File: config.mk
export PLATFORM = ihp-sg13g2
export DESIGN_NAME = seq_detector_param
export DESIGN_NICKNAME = d
export VERILOG_FILES = /design/src/rtl/seq_detector_param.sv
export SDC_FILE = /design/constraint.sdc
export NUM_CORES = 1
export LEC_CHECK = 0
export BUFFER_PORTS_ARGS = -buffer_cell sg13g2_buf_4
export CAP_MARGIN = 20
export CORE_MARGIN = 20
export CORE_UTILIZATION = 55
export DETAILED_ROUTE_END_ITERATION = 7
export GPL_TIMING_DRIVEN = 0
export HOLD_SLACK_MARGIN = 0.08
export PLACE_DENSITY = 0.83
export SKIP_LAST_GASP = 1
export SLEW_MARGIN = 20
export SYNTH_ARGS = -nofsm -noshare
export SYNTH_HDL_FRONTEND = slang
export SYNTH_SLANG_ARGS = --single-unit
export TNS_END_PERCENT = 100
File: constraint.sdc
create_clock -name clk -period 1.44 [get_ports clk]
set_clock_uncertainty 0.05 [all_clocks]
set_input_delay 0.216 -clock clk [delete_from_list [all_inputs] [get_ports clk]]
set_output_delay 0.216 -clock clk [all_outputs]
set_load 0.02 [all_outputs]
File: src/rtl/seq_detector_param.sv
// Serial pattern detector with a runtime-programmable pattern of 1..MAX_LEN bits.
// Supports overlap/non-overlap matching, Mealy or registered output, and a saturating match counter.
module seq_detector_param #(
   parameter int                 MAX_LEN         = 8,
   parameter int                 COUNT_WIDTH     = 8,
   parameter bit                 OUTPUT_MODE     = 1'b0,
   parameter logic [MAX_LEN-1:0] DEFAULT_PATTERN = 8'b0000_0101,
   parameter int                 DEFAULT_LEN     = 3,
   parameter bit                 DEFAULT_OVERLAP = 1'b1,
   localparam int                LW              = $clog2(MAX_LEN+1)
) (
   input  logic                   clk,
   input  logic                   reset,
   input  logic                   data_in,
   input  logic                   data_valid,
   input  logic [MAX_LEN-1:0]     cfg_pattern,
   input  logic [LW-1:0]          cfg_len,
   input  logic                   cfg_overlap,
   input  logic                   cfg_load,
   input  logic                   count_clr,
   output logic                   seq_detected,
   output logic [COUNT_WIDTH-1:0] match_count,
   output logic                   count_sat,
   output logic                   cfg_err,
   output logic [LW-1:0]          state_out
);

   logic [MAX_LEN-1:0]     pattern_q;
   logic [MAX_LEN-1:0]     hist_q;
   logic [MAX_LEN-1:0]     hist_next;
   logic [MAX_LEN-1:0]     len_mask;
   logic [LW-1:0]          len_q;
   logic [LW-1:0]          fill_q;
   logic [LW-1:0]          fill_inc;
   logic [LW:0]            fill_p1;
   logic                   overlap_q;
   logic                   fill_ok;
   logic                   cfg_ok;
   logic                   match;
   logic [COUNT_WIDTH-1:0] count_q;
   logic                   err_q;

   always_comb begin
      hist_next = {hist_q[MAX_LEN-2:0], data_in};
      len_mask  = '0;
      for (int i = 0; i < MAX_LEN; i++) begin
         len_mask[i] = (i < int'(len_q));
      end
      fill_p1  = {1'b0, fill_q} + (LW+1)'(1);
      fill_ok  = (fill_p1 >= {1'b0, len_q});
      fill_inc = (fill_q == LW'(MAX_LEN)) ? fill_q : fill_q + LW'(1);
      cfg_ok   = (cfg_len != '0) && (cfg_len <= LW'(MAX_LEN));
      // a load in the same cycle swallows the data bit, so it can never complete a match
      match    = data_valid & ~cfg_load & fill_ok &
                 ((hist_next & len_mask) == (pattern_q & len_mask));
   end

   always_ff @(posedge clk or posedge reset) begin
      if (reset) begin
         pattern_q <= DEFAULT_PATTERN;
         len_q     <= LW'(DEFAULT_LEN);
         overlap_q <= DEFAULT_OVERLAP;
         hist_q    <= '0;
         fill_q    <= '0;
         err_q     <= 1'b0;
      end else if (cfg_load) begin
         if (cfg_ok) begin
            pattern_q <= cfg_pattern;
            len_q     <= cfg_len;
            overlap_q <= cfg_overlap;
            hist_q    <= '0;
            fill_q    <= '0;
            err_q     <= 1'b0;
         end else begin
            err_q     <= 1'b1;
         end
      end else if (data_valid) begin
         hist_q <= hist_next;
         // without overlap, restart the fill so no matched bit is reused
         fill_q <= (match && !overlap_q) ? '0 : fill_inc;
      end
   end

   always_ff @(posedge clk or posedge reset) begin
      if (reset) begin
         count_q <= '0;
      end else if (count_clr) begin
         count_q <= {{(COUNT_WIDTH-1){1'b0}}, match};
      end else if (match && (count_q != '1)) begin
         count_q <= count_q + COUNT_WIDTH'(1);
      end
   end

   generate
      if (OUTPUT_MODE) begin : g_reg_out
         logic det_q;
         always_ff @(posedge clk or posedge reset) begin
            if (reset) begin
               det_q <= 1'b0;
            end else begin
               det_q <= match;
            end
         end
         assign seq_detected = det_q;
      end else begin : g_comb_out
         assign seq_detected = match;
      end
   endgenerate

   assign match_count = count_q;
   assign count_sat   = &count_q;
   assign cfg_err     = err_q;
   assign state_out   = fill_q;

endmodule

## Word level (Yosys, flattened, before mapping)

Index checks and enable logic that the tools add are counted.

| storage, ports and cells | value |
|---|---|
| register bits | 33 |
| input port bits | 19 |
| output and inout port bits | 15 |
| word-level logic and storage cells | 53 |

| operators by class | value |
|---|---|
| add/sub/neg operators | 3 |
| magnitude comparators | 10 |
| eq/ne operators | 5 |
| muxes and demuxes | 11 |
| bitwise gates (word level) | 6 |
| reduce and logical (&&, ||, !) cells | 11 |

Operators by type and width:

| kind | number |
|---|---|
| 7-bit two-way mux | 3 |
| 4-bit two-way mux | 5 |
| 8-bit bitwise AND | 2 |
| 3-bit by 4-bit < comparator with 1-bit output (first input constant) | 4 |
| 8-bit two-way mux | 2 |
| 8-bit by 1-bit adder with 8-bit output (second input constant) | 1 |
| 8-bit equality test | 1 |
| 1-bit by 4-bit < comparator with 1-bit output (first input constant) | 2 |
| 2-bit by 4-bit < comparator with 1-bit output (first input constant) | 2 |
| 8-bit != test (second input constant) | 1 |
| 8-bit AND reduction | 1 |
| 4-bit by 1-bit adder with 5-bit output (second input constant) | 1 |
| 5-bit by 4-bit >= comparator with 1-bit output | 1 |
| 4-bit by 1-bit adder with 4-bit output (second input constant) | 1 |
| 4-bit equality test (second input constant) | 1 |
| 4-bit <= comparator (second input constant) | 1 |
| 2-bit AND reduction | 2 |
| 2-bit nonzero test | 2 |
| 4-bit nonzero test | 1 |
| 1-bit bitwise AND | 3 |
| 1-bit logical AND | 3 |
| 3-bit by 2-bit != test with 1-bit output (second input constant) | 1 |
| 3-bit AND reduction | 1 |
| 2-bit by 1-bit != test with 1-bit output (second input constant) | 1 |
| 3 further kinds | 3 |

## Logic depth before layout (Yosys ltp)

Gate-level depths: netlist of run 1.

| depth | value |
|---|---|
| depth in word-level cells | 8 |
| gate-level depth with buffers | 8 |
| mapped depth without buffers | 6 |

## Worst setup path after synthesis of run 1

Ideal clock, no wire load.

| timing | value |
|---|---|
| kind | flip-flop to flip-flop |
| from | register fill_q[1] (netlist: state_out[1]) |
| to | register count_q[0] (netlist: match_count[0]) |
| library setup time | 0.122 ns |
| data arrival time | 1.240 ns |
| data required time | 1.268 ns |
| setup slack | 0.028 ns |
| stages on the path, launching flop included | 9 |
| clock period less this slack | 1.412 ns |
| path through | dfrbpq_1 buf_8 inv_1 a221oi_1 o21ai_1 a221oi_1 buf_4 and2_1 mux2_1 |

| on the way | value |
|---|---|
| word-level cells in the longest chain between the ends | 6 |

Ends and longest elaborated chain:

| item | RTL line | source |
|---|---|---|
| start, declared | 33 | `logic [LW-1:0] fill_q;` |
| start signal, assigned | 80 | `fill_q <= (match && !overlap_q) ? '0 : fill_inc;` |
| 4-bit by 1-bit adder with 5-bit output * | 49 | `fill_p1 = {1'b0, fill_q} + (LW+1)'(1);` |
| 5-bit by 4-bit >= comparator with 1-bit output * | 50 | `fill_ok = (fill_p1 >= {1'b0, len_q});` |
| 1-bit bitwise AND * (2 in a row) | 54 | `match = data_valid & ~cfg_load & fill_ok &` |
| via seq_detected | 21 | `output logic seq_detected,` |
| 1-bit logical AND | 89 | `end else if (match && (count_q != '1)) begin` |
| 2-bit nonzero test (no source line) | n/a |  |
| end signal, assigned | 88 | `count_q <= {{(COUNT_WIDTH-1){1'b0}}, match};` |
| end signal, assigned | 90 | `count_q <= count_q + COUNT_WIDTH'(1);` |
| end, declared | 40 | `logic [COUNT_WIDTH-1:0] count_q;` |

Mark *: on every way through the listed nets, which the timed path passes. The rest lies on a longest branch.
A chain may end at the register's enable or synchronous reset.

## Worst setup path after layout of run 1

| timing | value |
|---|---|
| from | register len_q[3] |
| to | output seq_detected |

| on the way | value |
|---|---|
| word-level cells in the longest chain between the ends | 4 |

Ends and longest elaborated chain:

| item | RTL line | source |
|---|---|---|
| start, declared | 32 | `logic [LW-1:0] len_q;` |
| start signal, assigned | 61 | `len_q <= LW'(DEFAULT_LEN);` |
| start signal, assigned | 69 | `len_q <= cfg_len;` |
| 1-bit by 4-bit < comparator with 1-bit output (tied with other cells) | 47 | `len_mask[i] = (i < int'(len_q));` |
| 8-bit bitwise AND | 55 | `((hist_next & len_mask) == (pattern_q & len_mask));` |
| 8-bit equality test | 55 |  |
| 1-bit bitwise AND * | 54 |  |
| end, declared | 21 |  |

Mark *: on every way between the ends. The rest lies on a longest branch, timed or not.

==> impl_metrics.tcl, run 1 <==
set metrics [dict create \
    status "finished with violations" \
    failed_checks "setup timing" \
    finalWeightedCongestion 0.499 \
    design.final.nets 287 \
    layout.cells.most_common "buf_4" \
    total_half_perimeter_wirelength_after_legalization_and_detailed_placement_mm 5.14 \
    dr.first_iter.drc_count 171 \
    power_density_nw_per_um2 634 \
    metal3RoutedLength_mm 2.91 \
    remaining_drc_errors 0 \
    fp.coreArea_um2 5550 \
    wl_metal4_um 264 \
    clock_sink_count 33 \
    postRouteAntennaNets 0 \
    fin_crit_ns 1.80 \
    timing.slew.headroom_pct 90.9 \
    cp_cell_sequence "nand2b_2 -> o21ai_1 -> nand4_1 -> a221oi_1 -> buf_4 -> buf_8 -> and2_2 -> buf_8" \
    max_cap_viol_count 0 \
    die_w_um 118 \
    post_synth_main_area_contributors "dfrbpq_1, mux2_1, o21ai_1" \
    cts_tree "built" \
    synth_sequential_area_ratio_pct 48.6 \
    n_antenna_cell 0 \
    die_area_um2 13900 \
    setup_viol 13 \
    post_route_cells_drive_above_1_share_pct 26.4 \
    clkSlewWorstSetupHoldPaths_ns 0.04 \
    cp-start-kind "register" \
    netlist_area_um2 3330 \
    critical_path.reg2reg.startpoint "len_q[3]" \
    ys_seq_elements 33 \
    vdd_drop_max_mv 3.48 \
    vias 1718 \
    report.final.hold_viol_count 0 \
    first_global_vias 1689 \
    critPathCaptureType "output pin" \
    hold_depth 2 \
    drv_slew 0 \
    tap_cells 0 \
    reg2reg_depth 10 \
    grt_antenna_before_repair 0 \
    crit_top_cell "buf_8" \
    syn2layout_area_growth_pct 30.9 \
    synth_largest_type_area_fraction_pct 48.6 \
    mostFrequentLayoutCells "buf_4, o21ai_1, dfrbpq_1" \
    cts.path.max_buffers 2 \
    dominantRegCellSynth "dfrbpq_1" \
    floorplan.rows 19 \
    wl_mm 7.15 \
    hold-path-endpoint "pattern_q[2]" \
    post-layout-total-power_mw 2.76 \
    cp_max_fo 6 \
    yosys_warnings 1 \
    final.period_utilization_pct 125 \
    setup_repair_after_global_routing_missed_its_margin "yes" \
    cts_made_buffers 9 \
    start_util_pct 60.0 \
    tightest_slew_ns 0.229 \
    crit_type "register to output pin" \
    clk-insertion-delay-late_ns 0.22 \
    fmax_mhz 557 \
    drt-vias-per-instance 6.29 \
    min-delay-path-class "input pin to register" \
    die-height_um 118 \
    critical_path_source "len_q[3]" \
    post_synth_num_cell_types 30 \
    drt-wirelength-per-cell_um 26.2 \
    drv_fanout 0 \
    final_cell_utilization_of_the_core_pct 78.5 \
    avgSynthCellArea_um2 16.9 \
    grt-ovfl-total 0 \
    n_fill_cell 239 \
    critical_path.top_delay_family "simple AND/OR/NAND/NOR gates" \
    worst_hold_startpoint "cfg_pattern[2]" \
    grt_usage_pct 7.32 \
    htreeDepth 3 \
    cts.root.buffer_cell "buf_4" \
    detail_route.wirelength.metal2_mm 3.98 \
    yosysTopAreaCell "dfrbpq_1" \
    timing.final.ws_setup_ns -0.357 \
    grt_first_pass_wirelength_mm 11.0 \
    sequential_cell_area_um2 1630 \
    syn_inst 197 \
    pin_count 34 \
    firstDrtPassIters 4 \
    slowest_delay_ns 0.22 \
    reg2reg_setup_slack_ns -0.34 \
    cp.arrival_ns 1.53 \
    reg2reg_to "match_count[1]" \
    crit_buf_inv 3 \
    grt_max_degree 9 \
    port_buffers 33 \
    worst-endpoint-required_ns 1.17 \
    syn-num-nets 216 \
    worst_path_cell_with_the_longest_stage_delay "dfrbpq_2" \
    power.leakage_nw 107 \
    multi_input_area_um2 1580 \
]
state kept, by name (all words and copies together) (netlist names):
signal and cells:
len_q 4, state_out 4, match_count 8, hist_q 7
pattern_q 8, overlap_q 1, cfg_err 1
cells by family after synthesis:
logic type	Yosys count	synth area share [%]
compound gates	41	12.0
xor+xnor	9	3.93
buf+inv	19	4.58
flops	33	48.6
mux	15	8.18
simple gates	80	22.7
synth_stat cells, types with 2 or more instances:
library cell  count
and3_2            2
buf_1             5
dfrbpq_1         33
a21o_1            3
o21ai_1          26
mux2_1           15
nand3_1           6
nor2b_1           9
nand2_1          19
and3_1            3
or2_1             2
inv_1            10
and4_1            5
a21oi_1           8
nor3_2            2
xor2_1            6
nor2_1           11
nor3_1            2
nand2b_1          8
xnor2_1           3
a221oi_1          3
buf_4             2
nand4_1           6
and2_1            2
through the flow:
step	setup slack (ns)	setup TNS [ns]	hold WS [ns]	cells	area, µm²
after CTS	-0.244	-1.53	0.0885	268	4270
final	-0.357	-3.50	0.101	273	4350
after floorplan	0.0283	0	0.212	197	3330
after detailed placement	-0.344	-4.79	0.232	244	3910
after global placement	-0.0462	-0.130	0.229	230	3810
after global routing	-0.381	-3.89	0.0880	273	4350
worst reg2reg max path, delay by kind of cell, from the launching register on:
family          cells  stage delay (ns)
simple gates        3             0.43
mux                 1             0.16
flops               1             0.22
compound gates      2             0.37
buf+inv             4             0.42
cell type report:
cell class                 instances  area share (%)
sequential                        33            37.4
multi-input combinational        145            36.3
timing repair buffer              61            19.0
clock buffer                       9            3.00
buffer                             8            2.04
inverter                          10            1.37
clock inverter                     7           0.875
worst max path at each step:
stage / endpoint / slack, ns / depth (start not counted)
floorplan: match_count[0] / 0.03 / 8
global placement: seq_detected / -0.05 / 8
detailed placement: seq_detected / -0.34 / 10
CTS: seq_detected / -0.24 / 10
global route: seq_detected / -0.38 / 8
finish: seq_detected / -0.36 / 8
repair_timing:
| item | in CTS | in global routing |
|---|---|---|
| setup endpoints to repair | 14 | 21 |
| setup buffers | 9 | 6 |
| pin swaps | 15 | 7 |
| endpoints found under the hold margin | 0 | 1 |
| hold buffers | 0 | 1 |
| resized for setup | 28 | 9 |
report_power, final:
part / internal, mW / switching, mW
combinational: 0.418 / 0.354
sequential: 1.41 / 0.101
clock: 0.243 / 0.233
total: 2.07 / 0.688
metal layers:
metal | GRT usage [%] | share of wire, % | vias to the layer above
Metal5 | 0 | 0.11 | -
Metal3 | 10.3 | 41 | 55
Metal4 | 0.102 | 3.7 | 4
Metal2 | 20.1 | 56 | 806
Metal1 | - | - | 853
Note: power is estimated with default switching activity, not from simulation.
==> run 2: changes to the inputs <==
CTS_CLUSTER_SIZE = 7   (was default)
MAX_ROUTING_LAYER = Metal4   (was default)
SKIP_CTS_REPAIR_TIMING = 1   (was default)
==> run 2 against run 1 <==
- the flow still finishes with violations (setup timing)
- final area shrank 1.3%
- routed wire length decreased by 3.8%
- global-route usage up 2.1 points
- utilization down 1.0 points
- clock power down 1%
- combinational power shrank 3.1%
- sequential power about the same
- worst hold slack improved by 0.00061 ns
- fmax is 3.6% higher
- via count is 1.6% lower
- cell count is 0.37% lower
==> impl_metrics.tcl, run 2 (same netlist as run 1, synthesis figures left out) <==
set metrics [dict create \
    status "finished with violations" \
    failed_checks "setup timing" \
    layout.cells.most_common "buf_4" \
    cts_tree "built" \
    grt_first_pass_wirelength_mm 10.3 \
    vdd_drop_max_mv 3.64 \
    cp_cell_sequence "nand2b_2 -> o21ai_1 -> nand4_1 -> a221oi_1 -> buf_4 -> buf_8 -> and2_2 -> buf_8" \
    cp.arrival_ns 1.47 \
    grt_usage_pct 9.45 \
    firstDrtPassIters 4 \
    timing.slew.headroom_pct 90.3 \
    clk-insertion-delay-late_ns 0.22 \
    power.net_switching_uw 667 \
    cp-start-kind "register" \
    grt-ovfl-total 0 \
    crit_top_cell "buf_8" \
    cts.root.buffer_cell "buf_4" \
    whs_ns 0.101 \
    power.internal_mw 2.06 \
    pre_cts_ws_ns -0.344 \
    critical_path_source "len_q[3]" \
    final.period_utilization_pct 120 \
    die_w_um 118 \
    critical_path.top_delay_family "simple AND/OR/NAND/NOR gates" \
    multi_input_area_um2 1580 \
    clk_network_pwr_share_pct 17.2 \
    dr.first_iter.drc_count 167 \
    first_global_vias 1615 \
    critPathCaptureType "output pin" \
    netSwitchingFraction_pct 24.5 \
    worst-endpoint-required_ns 1.17 \
    fmax_mhz 577 \
    min-delay-path-class "input pin to register" \
    fin_crit_ns 1.73 \
    power.leakage_nw 110 \
    die-height_um 118 \
    cts_made_buffers 9 \
    cp_max_fo 7 \
    cts.path.max_buffers 2 \
    max_cap_viol_count 0 \
    tap_cells 0 \
    pin_count 34 \
    clkSlewWorstSetupHoldPaths_ns 0.04 \
    slowest_delay_ns 0.22 \
    metal3RoutedLength_mm 2.77 \
    drv_slew 0 \
    remaining_drc_errors 0 \
    syn2layout_area_growth_pct 29.2 \
    post-layout-total-power_mw 2.73 \
    reg2reg_depth 9 \
    worst_path_cell_with_the_longest_stage_delay "dfrbpq_2" \
    htreeDepth 3 \
    setup_repair_after_global_routing_missed_its_margin "yes" \
    reg2reg_to "match_count[3]" \
    drt-wirelength-per-cell_um 25.3 \
    drt-vias-per-instance 6.22 \
    finalWeightedCongestion 0.617 \
    die_area_um2 13900 \
    critical_path.reg2reg.startpoint "len_q[3]" \
    power_frac_seq_pct 55.3 \
    crit_buf_inv 3 \
    n_antenna_cell 0 \
    setup_viol 13 \
    power_density_nw_per_um2 634 \
    total_half_perimeter_wirelength_after_legalization_and_detailed_placement_mm 5.14 \
    port_buffers 33 \
    worst_hold_startpoint "cfg_pattern[0]" \
    mostFrequentLayoutCells "buf_4, o21ai_1, dfrbpq_1" \
    detail_route.wirelength.metal2_mm 3.66 \
    n_fill_cell 237 \
    grt_antenna_before_repair 0 \
    reg2reg_setup_slack_ns -0.17 \
    hold_depth 2 \
    timing.final.ws_setup_ns -0.294 \
    wl_metal4_um 450 \
    routed.top_layer "Metal4" \
    grt_max_degree 9 \
    post_route_cells_drive_above_1_share_pct 25.7 \
    design.final.nets 286 \
    tightest_slew_ns 0.243 \
    postRouteAntennaNets 0 \
    clock_sink_count 33 \
    floorplan.rows 19 \
    hold-path-endpoint "pattern_q[0]" \
    sequential_cell_area_um2 1630 \
    drv_fanout 0 \
    crit_type "register to output pin" \
    combPwrFrac_pct 27.4 \
    totalNegativeSetupSlack_ns -1.05 \
    start_util_pct 60.0 \
    fp.coreArea_um2 5550 \
    wl_mm 6.88 \
    vias 1691 \
    report.final.hold_viol_count 0 \
]
==> run 2: worst max-delay path by stage <==
stage | slack [ns] | endpoint | cells past startpoint
after floorplan | 0.03 | match_count[0] | 8
after global placement | -0.05 | seq_detected | 8
after detailed placement | -0.34 | seq_detected | 10
after CTS | -0.60 | seq_detected | 10
after global routing | -0.40 | seq_detected | 8
final | -0.29 | seq_detected | 8
==> run 2: layout make-up <==
cell class,count,area share (%)
Sequential cell,33,37.9
Clock buffer,9,3.04
Timing Repair Buffer,59,17.8
Buffer,9,2.28
Multi-Input combinational cell,145,36.7
Clock inverter,7,0.886
Inverter,10,1.39
==> run 2: power groups by stage <==
stage / logic, mW / clock network, mW / registers (mW)
after global routing: 0.808 / 0.516 / 1.52
after CTS: 0.606 / 0.476 / 1.50
final: 0.748 / 0.470 / 1.51
after global placement: 0.553 / 0 / 1.51
after detailed placement: 0.600 / 0 / 1.52
after floorplan: 0.376 / 0 / 1.51
==> run 2: metal layers <==
metal | up-vias | track usage, %
Metal3 | 78 | 9.86
Metal4 | 0 | 0.205
Metal5 | - | -
Metal2 | 761 | 18.2
Metal1 | 852 | -
==> run 2: worst register-to-register path, delay by kind of cell, from the launching register on <==
kind,cells,stage delay [ns]
flops,1,0.22
mux,1,0.17
simple gates,3,0.42
compound gates,2,0.32
buf+inv,3,0.31
==> run 2: metrics by stage <==
stage	util [%]	cell area (µm²)	std cells
final	77.4	4300	272
after detailed placement	70.4	3910	244
after floorplan	-	3330	197
after global placement	68.6	3810	230
after global routing	77.4	4300	272
after CTS	73.5	4080	260
==> run 3: changes to the inputs <==
CELL_PAD_IN_SITES_DETAIL_PLACEMENT = 1   (was default)
CELL_PAD_IN_SITES_GLOBAL_PLACEMENT = 2   (was default)
CORE_UTILIZATION = 37   (was 55)
==> run 3 against run 2 <==
- the flow still finishes with violations (setup timing)
- critical path type unchanged
- flip-flop and latch count unchanged
- critical path depth increased by 2
- setup slack got worse by 0.013 ns
- highest routed layer unchanged
- sequential share of layout area decreased by 0.69 points
==> impl_metrics.tcl, run 3 (same netlist as run 1, synthesis figures left out) <==
set metrics [dict create \
    crit_buf_inv 6 \
    n_antenna_cell 0 \
    first_global_vias 1658 \
    vias 1626 \
    total_half_perimeter_wirelength_after_legalization_and_detailed_placement_mm 5.38 \
    reg2reg_depth 13 \
    floorplan.rows 24 \
    layout.cells.most_common "buf_4" \
    tightest_slew_ns 0.248 \
    timing.final.ws_setup_ns -0.307 \
    tap_cells 0 \
    cp.arrival_ns 1.48 \
    grt_first_pass_wirelength_mm 10.7 \
    drt-wirelength-per-cell_um 26.4 \
    status "finished with violations" \
    post_route_cells_drive_above_1_share_pct 26.5 \
    clk-insertion-delay-late_ns 0.23 \
    finalWeightedCongestion 0.606 \
    crit_type "register to output pin" \
    fmax_mhz 572 \
    setup_viol 12 \
    cp_cell_sequence "buf_8 -> buf_16 -> inv_4 -> a221oi_1 -> o21ai_1 -> a221oi_1 -> buf_4 -> buf_8 -> and2_2 -> buf_8" \
    grt_usage_pct 7.70 \
    cp_max_fo 7 \
    mostFrequentLayoutCells "buf_4, buf_1, o21ai_1" \
    critical_path.top_delay_family "buffers and inverters" \
    wl_mm 7.47 \
    power.leakage_nw 265 \
    pin_count 34 \
    die_area_um2 18200 \
    drv_slew 0 \
    crit_top_cell "buf_8" \
    cp-start-kind "register" \
    design.final.nets 297 \
    fp.coreArea_um2 8580 \
    remaining_drc_errors 0 \
    hold_depth 2 \
    start_util_pct 38.8 \
    drt-vias-per-instance 5.75 \
    grt_antenna_before_repair 0 \
    critical_path_depth 10 \
    clock_sink_count 33 \
    drv_fanout 0 \
    cts_tree "built" \
    grt_max_degree 9 \
    max_cap_viol_count 0 \
    final.period_utilization_pct 121 \
    cts_made_buffers 9 \
    totalNegativeSetupSlack_ns -2.38 \
    whs_ns 0.106 \
    failed_checks "setup timing" \
    timing.slew.headroom_pct 90.1 \
    grt-ovfl-total 0 \
    cts.path.max_buffers 2 \
    die_w_um 135 \
    n_fill_cell 579 \
    power_density_nw_per_um2 621 \
    worst_path_cell_with_the_longest_stage_delay "dfrbpq_2" \
    cts.root.buffer_cell "buf_4" \
    critPathCaptureType "output pin" \
    fin_crit_ns 1.75 \
    syn2layout_area_growth_pct 32.0 \
    slowest_delay_ns 0.22 \
    port_buffers 33 \
    setup_repair_after_global_routing_missed_its_margin "yes" \
    htreeDepth 3 \
    dr.first_iter.drc_count 98 \
    postRouteAntennaNets 0 \
    die-height_um 135 \
    vdd_drop_max_mv 3.94 \
    clkSlewWorstSetupHoldPaths_ns 0.04 \
    min-delay-path-class "input pin to register" \
    post-layout-total-power_mw 2.73 \
    report.final.hold_viol_count 0 \
    reg2reg_setup_slack_ns -0.30 \
    pre_cts_ws_ns -0.384 \
    firstDrtPassIters 4 \
    worst-endpoint-required_ns 1.17 \
]
run 3: cell types whose count changed in the layout (fill, tap and decap cells not counted), moves of 3 or more:
cell      previous run  this run
buf_1               25        33
buf_2                2         5
dfrbpq_1            26        23
dfrbpq_2             7        10
run 3: where the power goes:
group | internal [mW] | switching, mW
Combinational | 0.395 | 0.336
Sequential | 1.41 | 0.102
Clock | 0.243 | 0.238
run 3: cell type report:
type / instances / area [µm²] / area share [%]
timing repair buffer: 70 / 853 / 19.4
sequential: 33 / 1630 / 37.2
inverter: 10 / 59.9 / 1.36
multi-input combinational: 145 / 1580 / 35.9
clock buffer: 9 / 131 / 2.97
clock inverter: 7 / 38.1 / 0.867
buffer: 9 / 98.0 / 2.23
run 3: path summary, 6_finish.rpt:
| kind | from | end |
|---|---|---|
| max in group asynchronous | reset | pattern_q[6] |
| max | state_out[1] | seq_detected |
| min | cfg_len[1] | len_q[1] |
| max reg2reg | state_out[1] | match_count[6] |
| min in group asynchronous | reset | match_count[4] |
| min reg2reg | hist_q[5] | hist_q[5] |
run 3: layer usage:
metal / up-vias / global-route usage (%) / wire, µm
Metal5: - / - / 0
Metal4: 0 / 0 / 61
Metal3: 11 / 8.51 / 3040
Metal2: 736 / 14.3 / 4380
Metal1: 879 / - / -
run 3: through the flow:
step	cells	utilization [%]	instance area (µm²)
2_1_floorplan	197	-	3330
3_3_place_gp	230	44.4	3810
3_5_place_dp	244	45.6	3910
4_1_cts	260	47.5	4080
5_1_grt	283	51.2	4390
6_report	283	51.2	4390
